--- config.mk ---
export PLATFORM = ihp-sg13g2
export DESIGN_NAME = issue_ls
export DESIGN_NICKNAME = d
export VERILOG_FILES = /design/src/rtl/issue_ls.sv
export SDC_FILE = /design/constraint.sdc
export NUM_CORES = 1
export LEC_CHECK = 0
export ABC_CLOCK_PERIOD_IN_PS = 1210
export BUFFER_PORTS_ARGS = -buffer_cell sg13g2_buf_2
export CAP_MARGIN = 20
export CORE_MARGIN = 30
export CORE_UTILIZATION = 40
export DETAILED_ROUTE_END_ITERATION = 6
export HOLD_SLACK_MARGIN = 0.03
export PLACE_DENSITY = 0.72
export SLEW_MARGIN = 20
export SYNTH_ARGS = -nofsm -noshare
export SYNTH_HDL_FRONTEND = slang
export SYNTH_SLANG_ARGS = --single-unit
--- constraint.sdc ---
create_clock -name clk -period 1.21 [get_ports clk]
set_input_delay 0.3025 -clock clk [delete_from_list [all_inputs] [get_ports clk]]
set_output_delay 0.3025 -clock clk [all_outputs]
set_load 0.01 [all_outputs]
--- src/rtl/issue_ls.sv ---
// Load/store issue-and-execute stage: one memory op at a time,
// req/ack data-memory access, load results broadcast on the CDB.
module issue_ls #(
  parameter int TIMEOUT = 255,
  parameter int CNT_W   = 8
) (
  input  logic        clk,
  input  logic        reset,
  input  logic        issuels_opcode,
  input  logic [5:0]  issuels_rdtag,
  input  logic [31:0] issuels_addr,
  input  logic [31:0] issuels_data,
  input  logic        issuels_ready,
  output logic        issuels_done,
  output logic        dmem_req,
  output logic        dmem_we,
  output logic [31:0] dmem_addr,
  output logic [31:0] dmem_wdata,
  input  logic [31:0] dmem_rdata,
  input  logic        dmem_ack,
  output logic        cdb_req,
  input  logic        cdb_grant,
  output logic [5:0]  cdb_out_tag,
  output logic [31:0] cdb_out_data,
  output logic        ls_timeout
);

  typedef enum logic [1:0] {
    IDLE = 2'd0,
    MEM  = 2'd1,
    WB   = 2'd2
  } state_e;

  state_e             state_q, state_d;
  logic               op_q, op_d;
  logic [5:0]         tag_q, tag_d;
  logic [31:0]        addr_q, addr_d;
  logic [31:0]        data_q, data_d;
  logic [CNT_W-1:0]   cnt_q, cnt_d;
  logic               to_q, to_d;

  always_ff @(posedge clk) begin
    if (!reset) begin
      state_q <= IDLE;
      op_q    <= 1'b0;
      tag_q   <= '0;
      addr_q  <= '0;
      data_q  <= '0;
      cnt_q   <= '0;
      to_q    <= 1'b0;
    end else begin
      state_q <= state_d;
      op_q    <= op_d;
      tag_q   <= tag_d;
      addr_q  <= addr_d;
      data_q  <= data_d;
      cnt_q   <= cnt_d;
      to_q    <= to_d;
    end
  end

  always_comb begin
    state_d = state_q;
    op_d    = op_q;
    tag_d   = tag_q;
    addr_d  = addr_q;
    data_d  = data_q;
    cnt_d   = cnt_q;
    to_d    = to_q;
    unique case (state_q)
      IDLE: begin
        if (issuels_ready) begin
          op_d    = issuels_opcode;
          tag_d   = issuels_rdtag;
          addr_d  = issuels_addr;
          data_d  = issuels_data;
          cnt_d   = '0;
          state_d = MEM;
        end
      end
      MEM: begin
        // ack beats the timeout threshold in the same cycle
        if (dmem_ack) begin
          if (op_q) begin
            data_d  = dmem_rdata;
            state_d = WB;
          end else begin
            state_d = IDLE;
          end
        end else if (cnt_q == CNT_W'(TIMEOUT - 1)) begin
          to_d    = 1'b1;
          state_d = IDLE;
        end else begin
          cnt_d = cnt_q + 1'b1;
        end
      end
      WB: begin
        if (cdb_grant) state_d = IDLE;
      end
      default: state_d = IDLE;
    endcase
  end

  logic in_mem, in_wb;
  assign in_mem = (state_q == MEM);
  assign in_wb  = (state_q == WB);

  assign issuels_done = (state_q == IDLE);
  assign dmem_req     = in_mem;
  assign dmem_we      = in_mem & ~op_q;
  assign dmem_addr    = in_mem ? addr_q : '0;
  assign dmem_wdata   = in_mem ? data_q : '0;
  assign cdb_req      = in_wb;
  assign cdb_out_tag  = in_wb ? tag_q : '0;
  assign cdb_out_data = in_wb ? data_q : '0;
  assign ls_timeout   = to_q;

endmodule

==> results of run 1 <==
[per-stage QoR]
step	utilization [%]	instance area [sq um]	std cells	TNS (ns)	hold slack [ns]
final	64.6	13500	887	-11.46	0.233
after global routing	64.6	13500	887	-19.58	0.222
after CTS	61.8	12900	874	-19.63	0.222
after detailed placement	55.7	11600	827	0	0.295
after global placement	55.7	11600	827	0	0.290
after floorplan	-	9070	573	0	0.273
[registers in the layout, summed over array words and instances (netlist names)]
name / flops
tag_q: 6
ls_timeout: 1
cnt_q: 8
data_q: 32
state_q: 2
op_q: 1
addr_q: 32
[cells in the final DEF (no fill, tap or decap), drive strengths merged, types with 4 or more instances in the layout]
cell type,synthesis,final
mux2,40,40
nand3,4,4
inv,6,20
and2,176,176
buf,43,343
nor3,33,33
nor2,42,42
tiehi,1,82
nand2,8,8
a21oi,7,7
dfrbpq,82,82
a221oi,33,33
[worst register-to-register path, stage delays in order, from the launching register on]
cell	delay (ns)
dfrbpq_2	0.19
nand2b_2	0.15
inv_8	0.07
buf_1	0.08
nand3_1	0.11
buf_4	0.12
nand2_2	0.06
buf_8	0.10
buf_2	0.08
nor2_1	0.04
nor3_2	0.10
[timing repair]
item / CTS / global route
gates resized for setup: 41 / 61
pin swaps: 18 / 36
setup buffers: 16 / 18
hold buffers: 0 / 0
endpoints found under the setup margin: 105 / 142
[cell type report]
type,instances,area [sq um],share of cell area [%]
tie,82,595,4.42
multi-input combinational,360,4080,30.3
clock inverter,14,76.2,0.566
sequential,82,4020,29.9
clock buffer,17,749,5.57
timing repair buffer,326,3890,28.9
inverter,6,45.4,0.337
[final timing paths]
check             startpoint         end  slack [ns]  cells past startpoint
setup / recovery  state_q[0]     cdb_req       -0.15                      7
setup reg to reg  state_q[1]   data_q[2]       -0.04                     10
hold reg to reg   ls_timeout  ls_timeout        0.30                      2
hold / removal     cdb_grant  state_q[0]        0.23                      3
[kinds of logic (layout without fill, tap and decap cells)]
| logic type | count (synthesis) | after routing | synth area share, % |
|---|---|---|---|
| AOI/OAI and AO/OA | 43 | 43 | 6.76 |
| xor gates and xnor gates | 3 | 3 | 0.513 |
| buffers and inverters | 49 | 363 | 5.46 |
| DFF | 82 | 82 | 47.4 |
| muxes | 40 | 40 | 8.56 |
| other | 1 | 82 | 0.0856 |
| and+or+nand+nor | 274 | 274 | 31.3 |
[power groups by stage]
stage                     registers, W  clock network, W  logic, W
after floorplan                0.00397                 0  0.000513
after global placement         0.00400                 0  0.000855
after detailed placement       0.00400                 0  0.000878
after CTS                      0.00397           0.00296  0.000974
after global routing           0.00399           0.00308   0.00117
final                          0.00398           0.00292   0.00109
[layer usage]
layer | up-vias | global-route usage [%]
Metal5 | - | 0
Metal3 | 91 | 13.1
Metal2 | 2109 | 18.2
Metal4 | 0 | 0.157
Metal1 | 2426 | -
==> flow_summary_export.csv, run 1 <==
group,metric,value,unit
die,rows,38,
sta,worst_slack,-0.152,ns
drt,first_pass_iters,4,
die,start_util,40.7,%
yosys,yosysMostFrequentCell,"and2_1",
sta,final.min_clock_period,1.36,ns
yosys,synth_top_area_cell,"dfrbpq_1",
power,p_int,0.00653,W
clock_tree,clkTransAtPathRegs,0.03,ns
run_status,status,"complete, but fails checks",
sta,worst_pin_slew,0.217,ns
drt,wl_metal4,566,microns
yosys,synth_seq_cells,82,
die,dieWidth,206,microns
sta,slew_headroom,91.4,%
die,die_y,206,microns
power,power_density,593,nW/um^2
layout,final_nets,983,
layout,antenna_cells,0,
drt,viasPerCell,5.22,
clock_tree,cts_root_buf,"buf_8",
setup_path,cpLargestDelayFamily,"buffers and inverters",
setup_path,crit_type,"reg -> out",
power,peakVddDrop,0.0103,V
clock_tree,cts_buffer_depth,2,
sta,fin_crit_sh,113,%
setup_path,cp_slowest_stage_delay,0.18,ns
place,dpl.hpwl,20.7,mm
die,pin_count,215,
clock_tree,cts_buffers,17,
drt,wl_per_cell,28.7,microns
grt,grt-ovfl-total,0,
power,p_leak,588,nW
yosys,ys_top_cells_by_count,"and2_1 (176), dfrbpq_1 (82), mux2_1 (40), nor2_1 (40), a221oi_1 (33)",
yosys,syn_area,8480,sq um
min_path,hp-class,"in -> reg",
layout,area_growth,58.7,%
drt,drt-initial-drc-count,215,
power,sequentialPowerShare,49.9,%
layout,fill_cells,1021,
yosys,synth_warnings,1,
place,place_congestion,0.620,
setup_path,required,0.91,ns
grt,grt_max_degree,17,
grt,grt_pass1_wl,36.0,mm
grt,grt_pass1_vias,4818,
drt,wl_metal2,12.9,mm
layout,drive_gt1_share,40.4,%
setup_path,crit_fanout,8,
place,place_ws,0.0201,ns
yosys,synth_area_leaders,"dfrbpq_1 (47%), and2_1 (19%), mux2_1 (8.6%)",
die,fp.dieArea,42300,sq um
sta,fmax,0.734,GHz
setup_path,path_cells,"buf_2 -> nor2b_2 -> buf_8 -> buf_16 -> buf_16 -> buf_1 -> buf_8",
yosys,synth_area_per_cell,17.2,sq um
drt,drc,0,
clock_tree,tritoncts,"built",
grt,antenna_found_initial,0,
run_status,violations,"fanout limit, setup timing",
sta,finalHoldViolCount,0,
sta,setup_viol,112,
sta,drv_fanout,1,
clock_tree,clk_latency,0.29,ns
yosys,syn_inst,492,
sta,rsz0062_at_grt,"true",
die,core,20800,sq um
die,taps,0,
place,numPortBuffers,214,
drt,top_layer_used,"Metal4",
power,power_frac_comb,13.6,%
grt,grtUsageTotal,7.75,%
yosys,synth_top_area_share,47.4,%
power,p_clk_share,36.5,%
sta,final_max_slew_viol_count,0,
clock_tree,cts_sinks,82,
clock_tree,cts_max_level,4,
run,maxCapViolCount,0,
power,power_switching,0.00145,W
setup_path,cp-start-kind,"flip-flop",
power,switching_share,18.1,%
setup_path,end_kind,"primary output",
power,total_power,0.00798,W
setup_path,crit_buf_inv,6,
setup_path,worstPathArrival,1.06,ns
drt,wirelength,25.4,mm
drt,drtAntennaViolNets,0,
yosys,synth_ff_type,"dfrbpq_1",
setup_path,slowest_stage,"dfrbpq_1",
drt,wl_metal3,12.0,mm
yosys,ys_seq_area_share,47.4,%
yosys,synthDistinctLibCells,30,
drt,num_vias,4626,
sta,skew,0.00293,ns
Power figures use the tool's default switching activity.
==> inputs of run 2 (changes only) <==
==> constraint.sdc (replaced) <==
create_clock -name clk -period 1.21 [get_ports clk]
set_input_delay 0.1815 -clock clk [delete_from_list [all_inputs] [get_ports clk]]
set_output_delay 0.1815 -clock clk [all_outputs]
set_load 0.01 [all_outputs]
==> run 2 against run 1 <==
  * The flow still finishes with violations (fanout limit, setup timing)
  * Register-to-register slack gained 0.10 ns
  * Routed wire length is 5.3% lower
  * Combinational power down 17%
  * Die area did not move
  * Clock power about the same
  * Count of clock-buffer cells in the layout stayed put
  * Power is 2.3% lower
  * Largest cell class is now flip-flops and latches
  * Largest power group unchanged
==> flow_summary_export.csv, run 2 (synthesized netlist as in run 1, its figures left out) <==
group,metric,value,unit
place,place_ws,0.0907,ns
die,core,20800,sq um
clock_tree,clk_latency,0.30,ns
sta,fmax,0.804,GHz
drt,wl_per_cell,28.2,microns
power,peakVddDrop,0.0258,V
sta,rsz0062_at_grt,"true",
sta,final_max_slew_viol_count,0,
layout,final_common_cell,"buf_2",
grt,grt_pass1_wl,35.1,mm
clock_tree,tritoncts,"built",
die,pin_count,215,
clock_tree,cts_sinks,82,
drt,viasPerCell,5.12,
clock_tree,cts_max_level,4,
die,start_util,40.7,%
die,rows,38,
sta,setup_tns,-0.201,ns
run_status,violations,"fanout limit, setup timing",
grt,antenna_found_initial,0,
layout,antenna_cells,0,
place,place_congestion,0.625,
sta,finalHoldViolCount,0,
clock_tree,clkTransAtPathRegs,0.03,ns
drt,wirelength,24.1,mm
min_path,hp-class,"in -> reg",
layout,mostFrequentLayoutCells,"buf_2 (228), and2_1 (176), tiehi (82)",
sta,setup_viol,10,
run_status,status,"complete, but fails checks",
place,numPortBuffers,214,
drt,wl_metal2,12.1,mm
setup_path,end_kind,"primary output",
drt,drt-initial-drc-count,195,
grt,grtUsageTotal,7.54,%
sta,skew,0.00403,ns
layout,area_growth,48.6,%
grt,grt-ovfl-total,0,
setup_path,crit_fanout,7,
sta,drv_fanout,1,
setup_path,crit_type,"reg -> out",
min_path,hp-start,"reset",
die,die_y,206,microns
clock_tree,cts_buffers,17,
sta,slew_headroom,91.9,%
run,maxCapViolCount,0,
setup_path,worstPathArrival,1.06,ns
clock_tree,hold_buffers,0,
sta,hold_slack,0.0961,ns
die,taps,0,
drt,first_pass_iters,4,
power,power_density,619,nW/um^2
setup_path,worstReg2RegEnd,"data_q[8]",
die,fp.dieArea,42300,sq um
grt,grt_max_degree,17,
grt,grt_pass1_vias,4764,
setup_path,required,1.03,ns
min_path,min_path_cells,2,
sta,fin_crit_sh,103,%
drt,top_layer_used,"Metal4",
drt,num_vias,4381,
layout,stdcell_area,12600,sq um
drt,wl_metal3,11.7,mm
power,p_leak,613,nW
sta,final.min_clock_period,1.24,ns
drt,wl_metal4,351,microns
sta,worst_pin_slew,0.204,ns
setup_path,cp-start-kind,"flip-flop",
min_path,hold_end,"addr_q[0]",
die,dieWidth,206,microns
layout,top_regs,"addr_q (32), data_q (32), cnt_q (8)",
clock_tree,cts_root_buf,"buf_8",
setup_path,r2r_slack,0.06,ns
layout,drive_gt1_share,36.9,%
setup_path,r2r_start,"state_q[1]",
sta,worst_slack,-0.0338,ns
place,dpl.hpwl,20.0,mm
drt,drtAntennaViolNets,0,
layout,postLayoutCoreUtil,60.5,%
layout,final_nets,952,
place,place_area,11400,sq um
setup_path,r2r_cells,8,
clock_tree,cts_buffer_depth,2,
drt,drc,0,
[run 2: routing by layer]
layer	vias up	GRT usage, %
Metal1	2361	-
Metal2	1960	17.3
Metal3	60	13.2
Metal4	0	0.0209
Metal5	-	0
[run 2: stage by stage]
step / power [W] / instances
after floorplan: 0.00448 / 573
after global placement: 0.00482 / 818
after detailed placement: 0.00484 / 818
after CTS: 0.00784 / 854
after global routing: 0.00806 / 856
final: 0.00780 / 856
[run 2: worst max path at each step]
stage	startpoint	endpoint	slack, ns	depth (start not counted)
finish	state_q[1]	dmem_wdata[11]	-0.03	6
global route	state_q[1]	dmem_wdata[9]	-0.09	6
floorplan	state_q[1]	data_q[11]	0.20	8
global placement	state_q[1]	data_q[27]	0.12	7
CTS	state_q[1]	dmem_wdata[11]	-0.07	6
detailed placement	state_q[0]	data_q[8]	0.09	7
[run 2: critical path, cell delays in order (launching register included)]
cell and delay (ns):
dfrbpq_2 0.18, nand2b_2 0.12, inv_4 0.06, buf_4 0.12, buf_2 0.10, and2_1 0.09, buf_2 0.08
[run 2: area by class of cell]
type / instances / area, sq um
Clock buffer: 17 / 749
Clock inverter: 14 / 76.2
Fill cell: 1101 / 8220
Inverter: 6 / 38.1
Multi-Input combinational cell: 360 / 4000
Tie cell: 82 / 595
Timing Repair Buffer: 295 / 3120
Sequential cell: 82 / 4020
[run 2: power breakdown]
part           internal [W]  switching [W]  total, W
registers           0.00389      0.0000804   0.00397
logic              0.000496       0.000412  0.000908
clock network       0.00201       0.000905   0.00292
[run 2: what timing repair did]
| action | in CTS | in global routing |
|---|---|---|
| hold endpoints to repair | 0 | 0 |
| resized for setup | 32 | 17 |
| setup buffers | 5 | 2 |
| endpoints found under the setup margin | 101 | 101 |
| pin swaps | 1 | 1 |
